**src/rtl/mux_demux_pkg.sv**
```systemverilog
// Shared definitions for the serial mux/demux link.
// Default frame geometry and the transmit FSM states.
package mux_demux_pkg;

    localparam int N_CANALES_DEF = 8;
    localparam int SEL_W_DEF     = 3;
    localparam int ANCHO_DEF     = 1;

    typedef enum logic {
        REPOSO = 1'b0,
        ENVIO  = 1'b1
    } estado_e;

endpackage

```
**src/rtl/mux_serial_8a1_if.sv**
```systemverilog
// Frame-in / symbol-out bundle of the serializer.
// master = frame source and downstream sink, slave = serializer.
interface mux_serial_8a1_if
    import mux_demux_pkg::*;
#(
    parameter int N_CANALES = N_CANALES_DEF,
    parameter int SEL_W     = SEL_W_DEF,
    parameter int ANCHO     = ANCHO_DEF
);

    logic [N_CANALES*ANCHO-1:0] entradas;
    logic                       datos_validos;
    logic                       datos_listo;
    logic                       pausa;
    logic [ANCHO-1:0]           salida;
    logic [SEL_W-1:0]           control;
    logic                       valido;
    logic                       inicio_trama;
    logic                       fin_trama;

    modport master (
        output entradas,
        output datos_validos,
        output pausa,
        input  datos_listo,
        input  salida,
        input  control,
        input  valido,
        input  inicio_trama,
        input  fin_trama
    );

    modport slave (
        input  entradas,
        input  datos_validos,
        input  pausa,
        output datos_listo,
        output salida,
        output control,
        output valido,
        output inicio_trama,
        output fin_trama
    );

endinterface

```
**src/rtl/mux_serial_8a1_contador_canal.sv**
```systemverilog
// Channel index counter: clear wins over enable,
// tc flags the last channel of the frame.
module contador_canal
    import mux_demux_pkg::*;
#(
    parameter int N_CANALES = N_CANALES_DEF,
    parameter int SEL_W     = SEL_W_DEF
) (
    input  logic             clk,
    input  logic             rst_n,
    input  logic             en,
    input  logic             clr,
    output logic [SEL_W-1:0] q,
    output logic             tc
);

    localparam logic [SEL_W-1:0] ULTIMO = SEL_W'(N_CANALES - 1);

    logic [SEL_W-1:0] cnt_q, cnt_d;

    always_comb begin
        cnt_d = cnt_q;
        if (clr) begin
            cnt_d = '0;
        end else if (en) begin
            cnt_d = cnt_q + 1'b1;
        end
    end

    always_ff @(posedge clk or negedge rst_n) begin
        if (!rst_n) begin
            cnt_q <= '0;
        end else begin
            cnt_q <= cnt_d;
        end
    end

    assign q  = cnt_q;
    assign tc = (cnt_q == ULTIMO);

endmodule

```
**src/rtl/mux_serial_8a1.sv**
```systemverilog
// Time-division serializer: one captured frame out,
// one channel per clock, with channel index for the demux.
module mux_serial_8a1
    import mux_demux_pkg::*;
#(
    parameter int N_CANALES = N_CANALES_DEF,
    parameter int SEL_W     = SEL_W_DEF,
    parameter int ANCHO     = ANCHO_DEF
) (
    input logic             clk,
    input logic             rst_n,
    mux_serial_8a1_if.slave bus
);

    localparam logic [SEL_W-1:0] ULTIMO = SEL_W'(N_CANALES - 1);

    estado_e                    estado_q, estado_d;
    logic [N_CANALES*ANCHO-1:0] shadow_q, shadow_d;
    logic [ANCHO-1:0]           salida_q, salida_d;
    logic [SEL_W-1:0]           control_q, control_d;
    logic                       valido_q, valido_d;
    logic                       inicio_q, inicio_d;
    logic                       fin_q, fin_d;
    logic                       pausado_q, pausado_d;

    logic [SEL_W-1:0] idx, idx_nx;
    logic             tc, en, clr;
    logic             enviando, avanza, listo, acepta;

    assign enviando = (estado_q == ENVIO);
    assign avanza   = enviando && !bus.pausa;
    assign listo    = !enviando || (tc && !bus.pausa);
    assign acepta   = bus.datos_validos && listo;
    assign idx_nx   = idx + 1'b1;

    // A symbol held by a pause is re-presented before the index moves on.
    assign en  = avanza && !tc && !pausado_q;
    assign clr = acepta || (avanza && tc && !pausado_q);

    contador_canal #(
        .N_CANALES (N_CANALES),
        .SEL_W     (SEL_W)
    ) u_contador (
        .clk   (clk),
        .rst_n (rst_n),
        .en    (en),
        .clr   (clr),
        .q     (idx),
        .tc    (tc)
    );

    always_comb begin
        estado_d  = estado_q;
        shadow_d  = shadow_q;
        salida_d  = salida_q;
        control_d = control_q;
        valido_d  = valido_q;
        inicio_d  = inicio_q;
        fin_d     = fin_q;
        pausado_d = pausado_q;
        if (acepta) begin
            estado_d  = ENVIO;
            shadow_d  = bus.entradas;
            salida_d  = bus.entradas[ANCHO-1:0];
            control_d = '0;
            valido_d  = 1'b1;
            inicio_d  = 1'b1;
            fin_d     = (N_CANALES == 1);
            pausado_d = 1'b0;
        end else if (enviando && bus.pausa) begin
            valido_d  = 1'b0;
            inicio_d  = 1'b0;
            fin_d     = 1'b0;
            pausado_d = 1'b1;
        end else if (avanza && pausado_q) begin
            valido_d  = 1'b1;
            inicio_d  = (idx == '0);
            fin_d     = tc;
            pausado_d = 1'b0;
        end else if (avanza && !tc) begin
            salida_d  = shadow_q[int'(idx_nx)*ANCHO +: ANCHO];
            control_d = idx_nx;
            valido_d  = 1'b1;
            inicio_d  = 1'b0;
            fin_d     = (idx_nx == ULTIMO);
        end else if (avanza) begin
            estado_d  = REPOSO;
            valido_d  = 1'b0;
            inicio_d  = 1'b0;
            fin_d     = 1'b0;
        end
    end

    always_ff @(posedge clk or negedge rst_n) begin
        if (!rst_n) begin
            estado_q  <= REPOSO;
            shadow_q  <= '0;
            salida_q  <= '0;
            control_q <= '0;
            valido_q  <= 1'b0;
            inicio_q  <= 1'b0;
            fin_q     <= 1'b0;
            pausado_q <= 1'b0;
        end else begin
            estado_q  <= estado_d;
            shadow_q  <= shadow_d;
            salida_q  <= salida_d;
            control_q <= control_d;
            valido_q  <= valido_d;
            inicio_q  <= inicio_d;
            fin_q     <= fin_d;
            pausado_q <= pausado_d;
        end
    end

    assign bus.datos_listo  = listo;
    assign bus.salida       = salida_q;
    assign bus.control      = control_q;
    assign bus.valido       = valido_q;
    assign bus.inicio_trama = inicio_q;
    assign bus.fin_trama    = fin_q;

endmodule

```
**src/flat_wrapper.sv**
```systemverilog
// flat-port wrapper written by rule: the top's interface ports become plain ports
module mux_serial_8a1_flat import mux_demux_pkg::*;
#(
    parameter int N_CANALES = N_CANALES_DEF,
    parameter int SEL_W     = SEL_W_DEF,
    parameter int ANCHO     = ANCHO_DEF
)
  (clk, rst_n, bus_entradas, bus_datos_validos, bus_pausa, bus_datos_listo, bus_salida, bus_control, bus_valido, bus_inicio_trama, bus_fin_trama);
  mux_serial_8a1_if #(.N_CANALES(N_CANALES), .SEL_W(SEL_W), .ANCHO(ANCHO)) bus_i ();
  input logic clk;
  input logic rst_n;
  input wire logic [$bits(bus_i.entradas)-1:0] bus_entradas;
  input wire logic [$bits(bus_i.datos_validos)-1:0] bus_datos_validos;
  input wire logic [$bits(bus_i.pausa)-1:0] bus_pausa;
  output wire logic [$bits(bus_i.datos_listo)-1:0] bus_datos_listo;
  output wire logic [$bits(bus_i.salida)-1:0] bus_salida;
  output wire logic [$bits(bus_i.control)-1:0] bus_control;
  output wire logic [$bits(bus_i.valido)-1:0] bus_valido;
  output wire logic [$bits(bus_i.inicio_trama)-1:0] bus_inicio_trama;
  output wire logic [$bits(bus_i.fin_trama)-1:0] bus_fin_trama;
  assign bus_i.entradas = bus_entradas;
  assign bus_i.datos_validos = bus_datos_validos;
  assign bus_i.pausa = bus_pausa;
  assign bus_datos_listo = bus_i.datos_listo;
  assign bus_salida = bus_i.salida;
  assign bus_control = bus_i.control;
  assign bus_valido = bus_i.valido;
  assign bus_inicio_trama = bus_i.inicio_trama;
  assign bus_fin_trama = bus_i.fin_trama;
  mux_serial_8a1 #(.N_CANALES(N_CANALES), .SEL_W(SEL_W), .ANCHO(ANCHO)) u_core (.clk(clk), .rst_n(rst_n), .bus(bus_i));
endmodule
```
**config.mk**
```make
export PLATFORM = ihp-sg13g2
export DESIGN_NAME = mux_serial_8a1_flat
export DESIGN_NICKNAME = d
export VERILOG_FILES = /design/src/rtl/mux_demux_pkg.sv /design/src/rtl/mux_serial_8a1_if.sv /design/src/rtl/mux_serial_8a1_contador_canal.sv /design/src/rtl/mux_serial_8a1.sv /design/src/flat_wrapper.sv
export SDC_FILE = /design/constraint.sdc
export NUM_CORES = 1
export LEC_CHECK = 0
export ABC_CLOCK_PERIOD_IN_PS = 2000
export BUFFER_PORTS_ARGS = -buffer_cell sg13g2_buf_2
export CAP_MARGIN = 20
export CORE_MARGIN = 25
export CORE_UTILIZATION = 35
export DETAILED_ROUTE_END_ITERATION = 6
export SLEW_MARGIN = 20
export SYNTH_ARGS = -nofsm -noshare
export SYNTH_HDL_FRONTEND = slang
export SYNTH_SLANG_ARGS = --single-unit
```
**constraint.sdc**
```tcl
create_clock -name clk -period 2 [get_ports clk]
set_clock_uncertainty 0.2 [all_clocks]
set_input_delay 0.1 -clock clk [delete_from_list [all_inputs] [get_ports clk]]
set_output_delay 0.1 -clock clk [all_outputs]
set_load 0.01 [all_outputs]
```
**ihp-sg13g2_excerpts/config.mk**
```make
# Excerpt of ihp-sg13g2/config.mk
# A value set with ?= is a default, which the design's own settings replace.
export DONT_USE_CELLS += \
sg13g2_lgcp_1 \
sg13g2_sighold \
sg13g2_slgcp_1 \
sg13g2_dfrbp_2
export IO_PLACER_V ?= Metal2
export IO_PLACER_H ?= Metal3
export MIN_ROUTING_LAYER    ?= Metal2
export MAX_ROUTING_LAYER    ?= Metal5
```
**ihp-sg13g2_excerpts/tech.lef**
```lef
# Excerpt of ihp-sg13g2/lef/sg13g2_tech.lef
LAYER Metal2
  TYPE ROUTING ;
  DIRECTION VERTICAL ;
  PITCH 0.48 ;
  WIDTH 0.20 ;
END Metal2
LAYER Metal3
  TYPE ROUTING ;
  DIRECTION HORIZONTAL ;
  PITCH 0.42 ;
  WIDTH 0.20 ;
END Metal3
LAYER Metal4
  TYPE ROUTING ;
  DIRECTION VERTICAL ;
  PITCH 0.48 ;
  WIDTH 0.20 ;
END Metal4
LAYER Metal5
  TYPE ROUTING ;
  DIRECTION HORIZONTAL ;
  PITCH 0.42 ;
  WIDTH 0.20 ;
END Metal5
# Excerpt of ihp-sg13g2/lef/sg13g2_stdcell.lef
SITE CoreSite
  CLASS CORE ;
  SIZE 0.48 BY 3.78 ;
END CoreSite
```
**ihp-sg13g2_excerpts/setRC.tcl**
```tcl
# Excerpt of ihp-sg13g2/setRC.tcl
# Resistance in kohm and capacitance in pF, per um of wire. Final timing uses extracted values instead.
set_layer_rc -layer Metal2 -resistance 2.53519E-03 -capacitance 1.69121E-04
set_layer_rc -layer Metal3 -resistance 1.54329E-03 -capacitance 1.82832E-04
set_layer_rc -layer Metal4 -resistance 6.31424E-04 -capacitance 1.66454E-04
set_layer_rc -layer Metal5 -resistance 6.84051E-04 -capacitance 8.57431E-05
set_wire_rc -signal -resistance 2.07259E-03 -capacitance 1.73072E-04
set_wire_rc -clock -resistance 2.48603E-03 -capacitance 1.44812E-04
```
**ihp-sg13g2_excerpts/cells.lib**
```liberty
/* Excerpt of the cell library that the flow read, with its values unchanged. It holds, for a
   selection of cell families, the type with the most total area after synthesis (run 1). Some cells
   of the worst setup path after synthesis (run 1) are included. Delay tables are given for some
   arcs of that path, cut to the rows and columns near its slews and loads. Of an arc's conditions,
   only those that set its delay on the path are kept. Further tables are examples, with their first
   few index points only. Other cells, attributes and tables are omitted. */
/* ihp-sg13g2/lib/sg13g2_stdcell_typ_1p20V_25C.lib */
library (sg13g2_stdcell_typ_1p20V_25C) {
  delay_model : table_lookup;
  capacitive_load_unit (1,pf);
  leakage_power_unit : "1pW";
  time_unit : "1ns";
  voltage_unit : "1V";
  nom_temperature : 25;
  nom_voltage : 1.2;
  operating_conditions (sg13g2_stdcell_typ_1p20V_25C) {
    process : 1;
    temperature : 25;
    voltage : 1.2;
  }
  lu_table_template (TIMING_DELAY_7x7ds1) {
    variable_1 : input_net_transition;
    variable_2 : total_output_net_capacitance;
  }
  power_lut_template (passive_POWER_7x1ds1) {
    variable_1 : input_transition_time;
  }
  cell (sg13g2_a221oi_1) {
    area : 14.5152;
    cell_leakage_power : 157.856;
    pin (Y) {
      direction : "output";
      function : "!((A1*A2)+(B1*B2)+C1)";
      max_capacitance : 0.3;
    }
    pin (A1) {
      direction : "input";
      capacitance : 0.00296655;
    }
    pin (A2) {
      direction : "input";
      capacitance : 0.00300247;
    }
    pin (B1) {
      direction : "input";
      capacitance : 0.00292453;
    }
    pin (B2) {
      direction : "input";
      capacitance : 0.00302059;
    }
    pin (C1) {
      direction : "input";
      capacitance : 0.0028559;
    }
  }
  cell (sg13g2_and2_1) {
    area : 9.072;
    pin (X) {
      direction : "output";
      function : "(A*B)";
      max_capacitance : 0.3;
      timing () {
        related_pin : "B";
        timing_sense : positive_unate;
        timing_type : combinational;
        cell_rise (TIMING_DELAY_7x7ds1) {
          index_1 ("0.174, 0.3294");
          index_2 ("0.001, 0.0234");
          values ( \
            "0.12286, 0.19369", \
            "0.153264, 0.226618" \
          );
        }
      }
    }
    pin (A) {
      direction : "input";
      capacitance : 0.00254256;
    }
    pin (B) {
      direction : "input";
      capacitance : 0.00253612;
    }
  }
  cell (sg13g2_buf_16) {
    area : 45.36;
    cell_leakage_power : 1385.39;
    pin (X) {
      direction : "output";
      function : "A";
      max_capacitance : 4.8;
    }
    pin (A) {
      direction : "input";
      capacitance : 0.0170499;
    }
  }
  cell (sg13g2_buf_8) {
    area : 23.5872;
    pin (X) {
      direction : "output";
      function : "A";
      max_capacitance : 2.4;
      timing () {
        related_pin : "A";
        timing_sense : positive_unate;
        timing_type : combinational;
        cell_rise (TIMING_DELAY_7x7ds1) {
          index_1 ("0.0186, 0.0966");
          index_2 ("0.001, 0.1872");
          values ( \
            "0.0558704, 0.128711", \
            "0.0936785, 0.167695" \
          );
        }
      }
    }
    pin (A) {
      direction : "input";
      capacitance : 0.00856578;
    }
  }
  cell (sg13g2_dfrbpq_1) {
    area : 48.9888;
    cell_leakage_power : 510.516;
    pin (Q) {
      direction : "output";
      function : "IQ";
      max_capacitance : 0.3;
      timing () {
        related_pin : "CLK";
        timing_sense : non_unate;
        timing_type : rising_edge;
        cell_rise (TIMING_DELAY_7x7ds1) {
          index_1 ("0.0186, 0.0966");
          index_2 ("0.001, 0.0234, 0.039");
          values ( \
            "0.156312, 0.221556, 0.264872", \
            "0.193883, 0.259702, 0.303134" \
          );
        }
      }
    }
    pin (CLK) {
      direction : "input";
      capacitance : 0.00276968;
      internal_power () {
        rise_power (passive_POWER_7x1ds1) {
          index_1 ("0.0186, 0.0966, 0.174");
          values ( \
            "0.0110468, 0.0106605, 0.0106869" \
          );
        }
      }
    }
    pin (D) {
      direction : "input";
      capacitance : 0.00141962;
    }
    pin (RESET_B) {
      direction : "input";
      capacitance : 0.00508666;
    }
    ff (IQ,IQN) {
      clear : "RESET_B'";
      clocked_on : "CLK";
      next_state : "D";
    }
  }
  cell (sg13g2_mux2_1) {
    area : 18.144;
    cell_leakage_power : 246.339;
    pin (X) {
      direction : "output";
      function : "(!S*A0)+(S*A1)";
      max_capacitance : 0.3;
      timing () {
        related_pin : "S";
        timing_sense : negative_unate;
        timing_type : combinational;
        when : "(A0 * !A1)";
        cell_fall (TIMING_DELAY_7x7ds1) {
          index_1 ("0.0186, 0.0966, 0.174");
          index_2 ("0.001, 0.0234, 0.039");
          values ( \
            "0.138607, 0.204684, 0.240811", \
            "0.171992, 0.237997, 0.274246", \
            "0.193266, 0.259153, 0.295551" \
          );
        }
      }
    }
    pin (A0) {
      direction : "input";
      capacitance : 0.00278055;
    }
    pin (A1) {
      direction : "input";
      capacitance : 0.00288461;
    }
    pin (S) {
      direction : "input";
      capacitance : 0.00505031;
    }
  }
  cell (sg13g2_nand3_1) {
    area : 9.072;
    pin (Y) {
      direction : "output";
      function : "!(A*B*C)";
      max_capacitance : 0.3;
      timing () {
        related_pin : "A";
        timing_sense : negative_unate;
        timing_type : combinational;
        cell_fall (TIMING_DELAY_7x7ds1) {
          index_1 ("0.0186, 0.0966");
          index_2 ("0.001, 0.0234, 0.039");
          values ( \
            "0.0439296, 0.180243, 0.273306", \
            "0.0694206, 0.217081, 0.310674" \
          );
        }
      }
    }
    pin (A) {
      direction : "input";
      capacitance : 0.00287977;
    }
    pin (B) {
      direction : "input";
      capacitance : 0.00300949;
    }
    pin (C) {
      direction : "input";
      capacitance : 0.00297917;
    }
  }
  cell (sg13g2_nor2_1) {
    area : 7.2576;
    cell_leakage_power : 82.9235;
    pin (Y) {
      direction : "output";
      function : "!(A+B)";
      max_capacitance : 0.3;
    }
    pin (A) {
      direction : "input";
      capacitance : 0.00304068;
    }
    pin (B) {
      direction : "input";
      capacitance : 0.00291906;
    }
  }
  cell (sg13g2_o21ai_1) {
    area : 9.072;
    pin (Y) {
      direction : "output";
      function : "!((A1+A2)*B1)";
      max_capacitance : 0.3;
      timing () {
        related_pin : "A2";
        timing_sense : negative_unate;
        timing_type : combinational;
        cell_rise (TIMING_DELAY_7x7ds1) {
          index_1 ("0.0186, 0.0966, 0.174");
          index_2 ("0.001, 0.0234, 0.039");
          values ( \
            "0.0584838, 0.216364, 0.323736", \
            "0.0878974, 0.251992, 0.359716", \
            "0.108542, 0.286795, 0.394957" \
          );
        }
      }
    }
    pin (A1) {
      direction : "input";
      capacitance : 0.00337155;
    }
    pin (A2) {
      direction : "input";
      capacitance : 0.0033406;
    }
    pin (B1) {
      direction : "input";
      capacitance : 0.00320963;
    }
  }
}
```
# Word level (Yosys, flattened, before mapping)
# Cells that the tools add are included.
# word_totals
regBits	20
input_bits	12
out_inout_bits	8
# op_classes
addsub	1
n_eq_ne	5
shifts	1
mux	30
reduce_logical	23
# ops
cell	count
$mux W1	24
$mux W3	6
$logic_and A1 B1 Y1	9
$shiftx A8 B4 Y1	1
$eq A3 B3 Y1 const B	2
$ne A2 B1 Y1 const B	3
$reduce_bool A2 Y1	3
$reduce_bool A5 Y1	1
$logic_not A1 Y1	4
$reduce_and A4 Y1	1
$add A3 B1 Y3 const B	1
$logic_not A3 Y1	1
$reduce_and A3 Y1	1
$reduce_bool A3 Y1	1
$logic_or A1 B1 Y1	2

# Logic depth before layout (Yosys ltp)
# Gate-level depths: netlist (run 1).
# logic_depth
depth_word	7
ltp_mapped	7

# Cells and area by module
# A second synthesis (run 1) with hierarchy kept.
# hier_totals
hier_cells	89
hier_area_um2	1756.2
# by_module_without_submodules
module	instances	cells_each	area_each_um2	seq_area_each_um2
mux_serial_8a1	1	77	1514.9	832.8
contador_canal	1	12	241.3	147.0

# Worst setup path after synthesis (run 1)
# OpenSTA, ideal clock, no wires.
# synth_timing
path_type	flip-flop to flip-flop
from	reg u_core.u_contador.cnt_q[0], in the netlist u_core.u_contador.q[0]
to	reg u_core.shadow_q[2]
t_arrival_ns	1.082
required_time_ns	1.678
path_slack_ns	0.596
stages_incl_launch_ff	8
n_path_buf	3
path_cell_list	dfrbpq_1 -> buf_16 -> nand3_1 -> o21ai_1 -> and2_1 -> buf_8 -> buf_16 -> mux2_1
# synth_between
elab_chain_cells	4
# synth_rtl
item	line_no	text
start, declared	mux_serial_8a1_contador_canal.sv:19	logic [SEL_W-1:0] cnt_q, cnt_d;
start signal, assigned	mux_serial_8a1_contador_canal.sv:34	cnt_q <= cnt_d;
$eq A3 B3 Y1	mux_serial_8a1_contador_canal.sv:39	assign tc = (cnt_q == ULTIMO);
$logic_and A1 B1 Y1	mux_serial_8a1.sv:32	assign listo = !enviando || (tc && !bus.pausa);
$logic_or A1 B1 Y1	mux_serial_8a1.sv:32	
named net bus_datos_listo	flat_wrapper.sv:15	output wire logic [$bits(bus_i.datos_listo)-1:0] bus_datos_listo;
$logic_and A1 B1 Y1	mux_serial_8a1.sv:33	assign acepta = bus.datos_validos && listo;
end signal, assigned	mux_serial_8a1.sv:106	shadow_q <= shadow_d;
end, declared	mux_serial_8a1.sv:18	logic [N_CANALES*ANCHO-1:0] shadow_q, shadow_d;
# The timed path passes the listed nets, and every way through them passes these cells.
# A chain may end at the register's enable or synchronous reset.

# Worst setup path in the final report (run 1)
# layout_timing
from	reg u_core.u_contador.cnt_q[2], in the netlist u_core.u_contador.q[2]
to	reg u_core.shadow_q[3]
# layout_between
elab_chain_cells	4
# layout_rtl
item	line_no
$eq A3 B3 Y1	mux_serial_8a1_contador_canal.sv:39
$logic_and A1 B1 Y1	mux_serial_8a1.sv:32
$logic_or A1 B1 Y1	mux_serial_8a1.sv:32
$logic_and A1 B1 Y1	mux_serial_8a1.sv:33
# No other way between the ends.

# The excerpt's cells in the synthesized netlist (run 1)
# synth_cell_usage
cell_type	count	total_area_um2
dfrbpq_1	20	979.8
mux2_1	11	199.6
buf_16	2	90.7
a221oi_1	5	72.6
nor2_1	9	65.3
buf_8	2	47.2
nand3_1	2	18.1
o21ai_1	2	18.1
and2_1	1	9.1
other types (16)	37	359.1
all cells	91	1859.6

# Worst setup path after synthesis (run 1), arc by arc
# OpenSTA, ideal clock, no wires.
# synth_launch
path_type	flip-flop to flip-flop
launch_clk_at_ns	0.0000
# synth_path_arcs
cell_type	arc	edge_in_out	input_slew_ns	fanout	load_cap_pF	cell_delay_ns	t_out_ns
dfrbpq_1	CLK -> Q	rise -> rise	0.0000	1	0.0173	0.1948	0.1948
buf_16	A -> X	rise -> rise	0.0798	8	0.0315	0.0916	0.2865
nand3_1	A -> Y	rise -> fall	0.0246	5	0.0140	0.1257	0.4122
o21ai_1	A2 -> Y	fall -> rise	0.1378	3	0.0156	0.2111	0.6232
and2_1	B -> X	rise -> rise	0.1973	1	0.0087	0.1519	0.7751
buf_8	A -> X	rise -> rise	0.0521	8	0.0530	0.0926	0.8678
buf_16	A -> X	rise -> rise	0.0408	10	0.0313	0.0727	0.9405
mux2_1	S -> X	rise -> fall	0.0228	1	0.0014	0.1417	1.0822
# synth_capture
t_arrival_ns	1.0822
required_time_ns	1.6784
path_slack_ns	0.5962

==> flow_summary.json, run 1 <==
{
  "antenna_found_initial": 0,
  "synth_ff_type": "dfrbpq_1",
  "drv_slew": 0,
  "clkSinkCount": 20,
  "worstPathCellList": "nand3_1, o21ai_1, and2_1, buf_1, mux2_1",
  "die_area_sq_um": 15100,
  "grt_pass1_wl_um": 4900,
  "crit_type": "register to register",
  "clk_path_buf_depth": 2,
  "slew_headroom": 0.908,
  "fin_util": 0.444,
  "tns_ns": 0,
  "final_common_cell": "dfrbpq_1",
  "worst_slew_pin_slew_ns": 0.231,
  "path_buf_inv": 1,
  "syn_area_per_cell_sq_um": 20.4,
  "vias_per_cell": 5.90,
  "synth_top_area_frac": 0.527,
  "n_antenna_cell": 0,
  "synth_seq_cells": 20,
  "io_buffers": 19,
  "grt_usage": 0.0288,
  "power.ir.vdd_worst_mv": 3.15,
  "cts_hold_buffers": 11,
  "end_kind": "register",
  "cts_buffers": 5,
  "syn_nets": 103,
  "metal3WireLength_um": 1510,
  "layout_common_cells": "dfrbpq_1 (20), buf_2 (19), mux2_1 (11), dlygate4sd3_1 (11), nor2_1 (9)",
  "wl_metal2_um": 1560,
  "via_count": 743,
  "start_util": 0.380,
  "postCtsSetupRepairBufs": 0,
  "synthCells": 91,
  "cpPeakStageDelay_ns": 0.28,
  "drive_gt1_frac": 0.190,
  "r2r-start": "u_core.u_contador.q[2]",
  "drc": 0,
  "coreArea_sq_um": 4900,
  "path_clk_slew_ns": 0.04,
  "cp_top_family": "simple AND/OR/NAND/NOR gates",
  "drv_fanout": 0,
  "nFillCells": 303,
  "num_rows": 18,
  "post-route-period-util": 0.794,
  "die_y_um": 123,
  "rsz0062_at_grt": "no",
  "hold_path.class": "register to register",
  "clock_latency_ns": 0.19,
  "grt_pass1_vias": 807,
  "netlist.top_cell.by_area": "dfrbpq_1",
  "dr_wl_metal4_um": 9,
  "finalSetupViolations": 0,
  "timing.hold.ws_ns": 0.0857,
  "cts-resized-gates": 0,
  "outcome": "finished, final reports clean",
  "ioPinCount": 20,
  "ant_nets": 0,
  "max_cap_viol_count": 0,
  "wl_per_cell_um": 24.5,
  "powerDensity_nw_per_um2": 617,
  "wirelength_um": 3080,
  "dieWidth_um": 123,
  "nWellTaps": 0,
  "nets": 140,
  "p_leak_uw": 0.182,
  "slowest_stage": "dfrbpq_1",
  "fin_crit_ns": 1.59,
  "finalHoldViolCount": 0,
  "synth.distinct_cells": 25,
  "timing.fmax_mhz": 630,
  "place_congestion": 0.466,
  "dp.final_hpwl_um": 2380,
  "cts_tree": "built",
  "worstPathMaxFanout": 8,
  "final_cell_area_sq_um": 2180,
  "cts_root_buf": "buf_4",
  "grt_overflow": 0,
  "placed_area_sq_um": 1920,
  "area_growth_pct": 17.0,
  "required_ns": 1.87,
  "syn-cell-area_sq_um": 1860,
  "grt_max_degree": 9,
  "yosys_warnings": 1,
  "drt_iter0_drc": 41,
  "crit_arrival_ns": 1.46,
  "detail_route.first_pass.iterations": 4,
  "start_kind": "register",
  "synthTopCellsByArea": "dfrbpq_1 (53%), mux2_1 (11%), buf_16 (4.9%)",
  "htree_levels": 2,
  "holdCritStartpoint": "u_core.bus.valido",
  "ys_seq_area_frac": 0.527,
  "crit_start": "u_core.u_contador.q[2]"
}
[cell type report]
| class | count | area, sq um | area share |
|---|---|---|---|
| sequential | 20 | 980 | 0.450 |
| multi-input combinational | 57 | 684 | 0.314 |
| timing repair buffer | 36 | 396 | 0.182 |
| clock buffer | 5 | 72.6 | 0.0334 |
| inverter | 8 | 43.5 | 0.0200 |
[path summary, 6_finish.rpt]
kind | slack, ns | endpoint | cells after the start
worst max-delay path | 0.41 | u_core.shadow_q[3] | 5
worst min-delay path | 0.09 | u_core.bus.valido | 2
worst max register to register | 0.41 | u_core.shadow_q[3] | 5
worst min register to register | 0.09 | u_core.bus.valido | 2
max in group asynchronous | 1.02 | u_core.bus.control[2] | 3
min in group asynchronous | 0.29 | u_core.shadow_q[2] | 2
[flip-flops by register name, indices dropped and copies added, names as in the netlist]
name                     flops
u_core.bus.control           3
u_core.bus.fin_trama         1
u_core.enviando              1
u_core.bus.valido            1
u_core.pausado_q             1
u_core.bus.salida            1
u_core.u_contador.q          3
u_core.shadow_q              8
u_core.bus.inicio_trama      1
[power breakdown]
group | switching, uW | total, uW | internal (uW)
clock network | 82.4 | 174 | 91.7
registers | 77.9 | 835 | 757
logic | 144 | 333 | 189
[Yosys cell counts, types with 2 or more instances]
cell,n
dfrbpq_1,20
mux2_1,11
nor2_1,9
inv_1,8
a221oi_1,5
xnor2_1,4
a21o_1,3
a22oi_1,3
nor3_1,3
a21oi_1,2
buf_1,2
buf_16,2
buf_8,2
nand2_1,2
nand3_1,2
nand3b_1,2
nand4_1,2
o21ai_1,2
[layer usage]
metal,GRT usage,up-vias,share of wire
Metal5,0,-,0
Metal1,-,406,-
Metal3,0.0500,4,0.49
Metal2,0.0671,333,0.51
Metal4,0,0,0.0029
[kinds of logic after synthesis]
family                 Yosys count  share of synthesized area
AO/OA/AOI/OAI                   15                     0.0965
AND/OR/NAND/NOR                 26                      0.125
XOR/XNOR                         5                     0.0390
flip-flops                      20                      0.527
multiplexers                    11                      0.107
buffers and inverters           14                      0.105
[stage by stage]
step                instances  power (uW)  setup WS (ns)
CTS                       126        1360          0.414
detailed placement        110        1170          0.423
global route              126        1420          0.304
global placement          110        1160          0.490
floorplan                  91        1120          0.596
finish                    126        1340          0.412
[tightest hold or removal path, stage by stage, from the launching register on]
cell and delay [ns]:
dfrbpq_1 0.18, inv_1 0.03, a22oi_1 0.04
(Power assumes the default switching activity.)
==> run 2, diff against run 1 <==
--- a/config.mk
+++ b/config.mk
@@ -5,7 +5,7 @@
 export SDC_FILE = /design/constraint.sdc
 export NUM_CORES = 1
 export LEC_CHECK = 0
-export ABC_CLOCK_PERIOD_IN_PS = 2000
+export ABC_CLOCK_PERIOD_IN_PS = 1500
 export BUFFER_PORTS_ARGS = -buffer_cell sg13g2_buf_2
 export CAP_MARGIN = 20
 export CORE_MARGIN = 25
==> constraint.sdc (replaced) <==
create_clock -name clk -period 1.5 [get_ports clk]
set_clock_uncertainty 0.2 [all_clocks]
set_input_delay 0.075 -clock clk [delete_from_list [all_inputs] [get_ports clk]]
set_output_delay 0.075 -clock clk [all_outputs]
set_load 0.01 [all_outputs]
==> run 2 against run 1 <==
Wire length increased by 0.58%. Critical path depth increased by 1. Setup slack got worse by 0.25 ns. Critical path type is now input pin to register. Largest cell class unchanged. Non-clock buffer count increased by 5. Clock power increased by 30%. Final cell count increased by 4.0%. Utilization increased by 0.89 points. Critical endpoint is now u_core.shadow_q[0]. Register-to-register slack got worse by 0.19 ns. Die area unchanged.
==> flow_summary.json, run 2 (synthesis gave the netlist of run 1 again) <==
{
  "post-route-period-util": 0.893,
  "path_clk_slew_ns": 0.04,
  "holdPathEnd": "u_core.bus.valido",
  "wl_per_cell_um": 23.7,
  "worst_slew_pin_slew_ns": 0.201,
  "dp.final_hpwl_um": 2590,
  "drt_iter0_drc": 48,
  "use_metal4": 0,
  "wirelength_um": 3100,
  "nWellTaps": 0,
  "drive_gt1_frac": 0.191,
  "layout_common_cells": "dfrbpq_1 (20), buf_2 (19), mux2_1 (11), dlygate4sd3_1 (11), buf_1 (10)",
  "ant_nets": 0,
  "grt_usage": 0.0299,
  "htree_levels": 2,
  "crit_type": "input pin to register",
  "max_cap_viol_count": 0,
  "power.ir.vdd_worst_mv": 4.61,
  "crit_arrival_ns": 1.20,
  "grt_overflow": 0,
  "timing.fmax_mhz": 746,
  "final_common_cell": "dfrbpq_1",
  "worst_r2r_endpoint": "u_core.shadow_q[0]",
  "dpl_worst_slack_ns": 0.228,
  "clkSinkCount": 20,
  "largest_reg_flops": 8,
  "clk_path_buf_depth": 2,
  "fin_util": 0.453,
  "detail_route.first_pass.iterations": 4,
  "finalSetupViolations": 0,
  "start_kind": "input pin",
  "cts_tree": "built",
  "n_antenna_cell": 0,
  "drc": 0,
  "rsz0062_at_grt": "no",
  "cts_hold_buffers": 11,
  "setup_ws_ns": 0.160,
  "place_congestion": 0.477,
  "tns_ns": 0,
  "outcome": "finished, final reports clean",
  "die_area_sq_um": 15100,
  "die_y_um": 123,
  "cts_buffers": 5,
  "metal2_usage": 0.0695,
  "worstPathMaxFanout": 8,
  "coreArea_sq_um": 4900,
  "ioPinCount": 20,
  "required_ns": 1.36,
  "slew_headroom": 0.920,
  "cts-resized-gates": 0,
  "end_kind": "register",
  "powerDensity_nw_per_um2": 815,
  "finalHoldViolCount": 0,
  "min_path_cells": 2,
  "grt_pass1_wl_um": 5030,
  "rrSetupSlack_ns": 0.22,
  "area_growth_pct": 19.3,
  "grt_pass1_vias": 809,
  "fin_crit_ns": 1.34,
  "start_util": 0.380,
  "cts_root_buf": "buf_4",
  "ff2ff_path_depth": 5,
  "timing.hold.ws_ns": 0.0850,
  "r2r-start": "u_core.u_contador.q[0]",
  "hold_path.class": "register to register",
  "postCtsSetupRepairBufs": 0,
  "num_rows": 18,
  "dieWidth_um": 123,
  "vias_per_cell": 5.95,
  "nets": 145,
  "drv_slew": 0,
  "use_metal3": 0.0520,
  "io_buffers": 19,
  "clock_latency_ns": 0.18,
  "top_register": "u_core.shadow_q",
  "antenna_found_initial": 0,
  "holdCritStartpoint": "u_core.bus.valido",
  "via_count": 779,
  "grt_max_degree": 9,
  "p_leak_uw": 0.182,
  "busiest_layer": "Metal2",
  "drv_fanout": 0
}
-- run 2: changes by cell type in the layout (fill, tap and decap cells not counted) --
cell	delta
buf_1	+4
buf_4	+1
-- run 2: worst max-delay path, stage by stage --
cell,delay (ns)
dlygate4sd3_1,0.36
buf_2,0.10
o21ai_1,0.16
and2_1,0.19
buf_4,0.16
mux2_1,0.17
-- run 2: layout make-up --
type	count	area, sq um
inverter	8	43.5
timing repair buffer	41	439
multi-input combinational	57	684
fill	288	2680
clock buffer	5	72.6
sequential	20	980
-- run 2: worst max-delay path by stage --
stage	startpoint	end	slack [ns]	depth (start not counted)
after global placement	u_core.u_contador.q[1]	u_core.u_contador.q[2]	0.27	6
after global routing	bus_pausa	u_core.shadow_q[0]	0.13	6
after CTS	bus_pausa	u_core.shadow_q[0]	0.18	6
after detailed placement	u_core.u_contador.q[2]	u_core.shadow_q[2]	0.23	5
after floorplan	u_core.u_contador.q[0]	u_core.shadow_q[2]	0.1	7
final	bus_pausa	u_core.shadow_q[0]	0.16	6
-- run 2: metal layers --
metal | wire length, um | vias to the layer above
Metal1 | - | 418
Metal2 | 1540 | 342
Metal3 | 1510 | 19
Metal4 | 55 | 0
Metal5 | 0 | -
-- run 2: per-stage QoR --
step | cells | area (sq um) | power [uW]
4_1_cts | 131 | 2220 | 1830
5_1_grt | 131 | 2220 | 1920
3_5_place_dp | 115 | 1970 | 1580
2_1_floorplan | 91 | 1860 | 1500
3_3_place_gp | 115 | 1970 | 1580
6_report | 131 | 2220 | 1810
-- run 2: power by group --
part           total, uW  switching (uW)  internal (uW)
combinational        504             235            268
sequential          1080            69.7           1010
clock                227             105            122
total               1810             410           1400
==> run 3, diff against run 2 <==
--- a/config.mk
+++ b/config.mk
@@ -5,6 +5,7 @@
 export SDC_FILE = /design/constraint.sdc
 export NUM_CORES = 1
 export LEC_CHECK = 0
+export ABC_AREA = 1
 export ABC_CLOCK_PERIOD_IN_PS = 1500
 export BUFFER_PORTS_ARGS = -buffer_cell sg13g2_buf_2
 export CAP_MARGIN = 20
==> run 3 against run 2 <==
First-iteration DRC count fell by 33%. Via count rose by 1.3%. Maximum frequency rose by 0.56%. Flip-flop and latch count did not move. Sequential power barely moved. Non-clock buffer count fell by 4. Sequential share of layout area rose by 0.59 points. Clock-buffer cell count did not move. Utilization rose by 0.63 points. Combinational power fell by 6.0%. Critical path type is now register to register.
==> flow_summary.json, run 3 <==
{
  "outcome": "finished, final reports clean",
  "drt_iter0_drc": 32,
  "ff2ff_path_depth": 5,
  "coreArea_sq_um": 4770,
  "dpl.cell_count": 127,
  "clkSinkCount": 20,
  "drc": 0,
  "min_path_cells": 2,
  "vias_per_cell": 5.48,
  "worstPathMaxFanout": 8,
  "worst_slew_pin_slew_ns": 0.231,
  "drv_slew": 0,
  "fin_crit_ns": 1.33,
  "cts-resized-gates": 0,
  "ioPinCount": 20,
  "post-route-period-util": 0.888,
  "tns_ns": 0,
  "synth_seq_cells": 20,
  "end_kind": "register",
  "finalHoldViolCount": 0,
  "grt_overflow": 0,
  "netlist.top_cell.by_area": "dfrbpq_1",
  "crit_type": "register to register",
  "syn-cell-area_sq_um": 1760,
  "instances_no_fill": 144,
  "die_area_sq_um": 14600,
  "grt_usage": 0.0343,
  "yosysMostFrequentCell": "dfrbpq_1",
  "powerDensity_nw_per_um2": 829,
  "rsz0062_at_grt": "no",
  "dp.final_hpwl_um": 2490,
  "grt_pass1_wl_um": 5380,
  "layout_common_cells": "buf_2 (21), dfrbpq_1 (20), nand2_1 (16), inv_1 (16), nand3_1 (15)",
  "num_rows": 18,
  "max_cap_viol_count": 0,
  "wl_per_cell_um": 21.7,
  "clk_path_buf_depth": 2,
  "drive_gt1_frac": 0.181,
  "grt_max_degree": 9,
  "via_count": 789,
  "r2r-start": "u_core.u_contador.q[1]",
  "area_growth_pct": 24.2,
  "cts_tree": "built",
  "top_register": "u_core.shadow_q",
  "n_antenna_cell": 0,
  "holdPathEnd": "u_core.bus.fin_trama",
  "synthCells": 105,
  "worstPathCellList": "nand3_1, nand2_1, nand3_1, buf_2, mux2_1",
  "synth.distinct_cells": 17,
  "timing.fmax_mhz": 751,
  "clock_latency_ns": 0.18,
  "htree_levels": 2,
  "slowest_stage": "dfrbpq_1",
  "slew_headroom": 0.908,
  "finalSetupViolations": 0,
  "ant_nets": 0,
  "syn_area_per_cell_sq_um": 16.8,
  "required_ns": 1.37,
  "power.ir.vdd_worst_mv": 6.95,
  "syn_nets": 117,
  "detail_route.first_pass.iterations": 4,
  "yosys_warnings": 1,
  "setup_ws_ns": 0.168,
  "final_common_cell": "buf_2",
  "largest_reg_flops": 8,
  "synth_ff_type": "dfrbpq_1",
  "ys_top_cells_by_count": "dfrbpq_1 (20), inv_1 (16), nand2_1 (16)",
  "wirelength_um": 3120,
  "place_congestion": 0.498,
  "crit_arrival_ns": 1.20,
  "start_kind": "register",
  "io_buffers": 19,
  "holdCritStartpoint": "u_core.bus.fin_trama",
  "start_util": 0.370,
  "nFillCells": 281,
  "nets": 158,
  "rrSetupSlack_ns": 0.17,
  "p_leak_uw": 0.176,
  "antenna_found_initial": 0,
  "cp_common_cell": "nand3_1",
  "synth_top_area_frac": 0.556,
  "dieWidth_um": 121,
  "drv_fanout": 0,
  "postCtsSetupRepairBufs": 0,
  "cts_root_buf": "buf_4",
  "synthTopCellsByArea": "dfrbpq_1 (56%), nand3_1 (7.7%), mux2_1 (7.2%)",
  "dpl_worst_slack_ns": 0.184,
  "worst_r2r_endpoint": "u_core.shadow_q[7]",
  "die_y_um": 121,
  "cts_buffers": 5,
  "cpPeakStageDelay_ns": 0.26,
  "ys_seq_area_frac": 0.556,
  "hold_path.class": "register to register",
  "grt_pass1_vias": 886,
  "nWellTaps": 0,
  "path_clk_slew_ns": 0.04
}
run 3: worst max-delay path by stage:
stage | from | to | slack (ns) | cells past startpoint
final | u_core.u_contador.q[1] | u_core.shadow_q[7] | 0.17 | 5
after global routing | u_core.u_contador.q[1] | u_core.bus.salida | 0.04 | 6
after CTS | u_core.u_contador.q[1] | u_core.shadow_q[1] | 0.16 | 5
after detailed placement | u_core.u_contador.q[1] | u_core.shadow_q[1] | 0.18 | 5
after global placement | u_core.u_contador.q[1] | u_core.u_contador.q[1] | 0.21 | 6
after floorplan | u_core.u_contador.q[1] | u_core.shadow_q[1] | 0.33 | 6
run 3: cell families (layout without fill, tap and decap cells):
logic type / count (synthesis) / count (layout) / synth area share
muxes: 7 / 7 / 0.0720
buffers and inverters: 19 / 58 / 0.0844
and+or+nand+nor: 46 / 46 / 0.216
AOI/OAI and AO/OA: 12 / 12 / 0.0638
xor gates and xnor gates: 1 / 1 / 0.00823
DFF: 20 / 20 / 0.556
run 3: final cells by class:
| cell class | count | area [sq um] | area share |
|---|---|---|---|
| multi-input combinational | 66 | 635 | 0.290 |
| sequential | 20 | 980 | 0.447 |
| inverter | 16 | 87.1 | 0.0398 |
| timing repair buffer | 37 | 415 | 0.190 |
| clock buffer | 5 | 72.6 | 0.0331 |
run 3: power by group:
part,switching [uW],internal (uW),total [uW]
registers,86.7,1020,1110
clock network,109,122,231
logic,242,233,474
total,437,1380,1820
run 3: through the flow:
step	power [uW]	hold WS, ns	instance area (sq um)	util
floorplan	1440	-0.0280	1760	-
global placement	1570	0.0660	1920	0.403
global route	1930	0.117	2190	0.459
finish	1820	0.0978	2190	0.459
detailed placement	1580	0.0735	1920	0.403
CTS	1840	0.103	2190	0.459
run 3: metal layers:
metal	track usage	up-vias	wire length [um]
Metal5	0	-	0
Metal4	0	0	15
Metal3	0.0526	4	1340
Metal2	0.0887	345	1770
Metal1	-	440	-
run 3: worst max-delay path: cells and delay by family, from the launching register on:
| family | cells | cell delay [ns] |
|---|---|---|
| buffers and inverters | 1 | 0.19 |
| DFF | 1 | 0.26 |
| muxes | 1 | 0.15 |
| and+or+nand+nor | 3 | 0.41 |
run 3: what timing repair did:
item | CTS | global route
endpoints found under the hold margin | 15 | 0
setup endpoints to repair | 0 | 0
hold buffers | 12 | 0
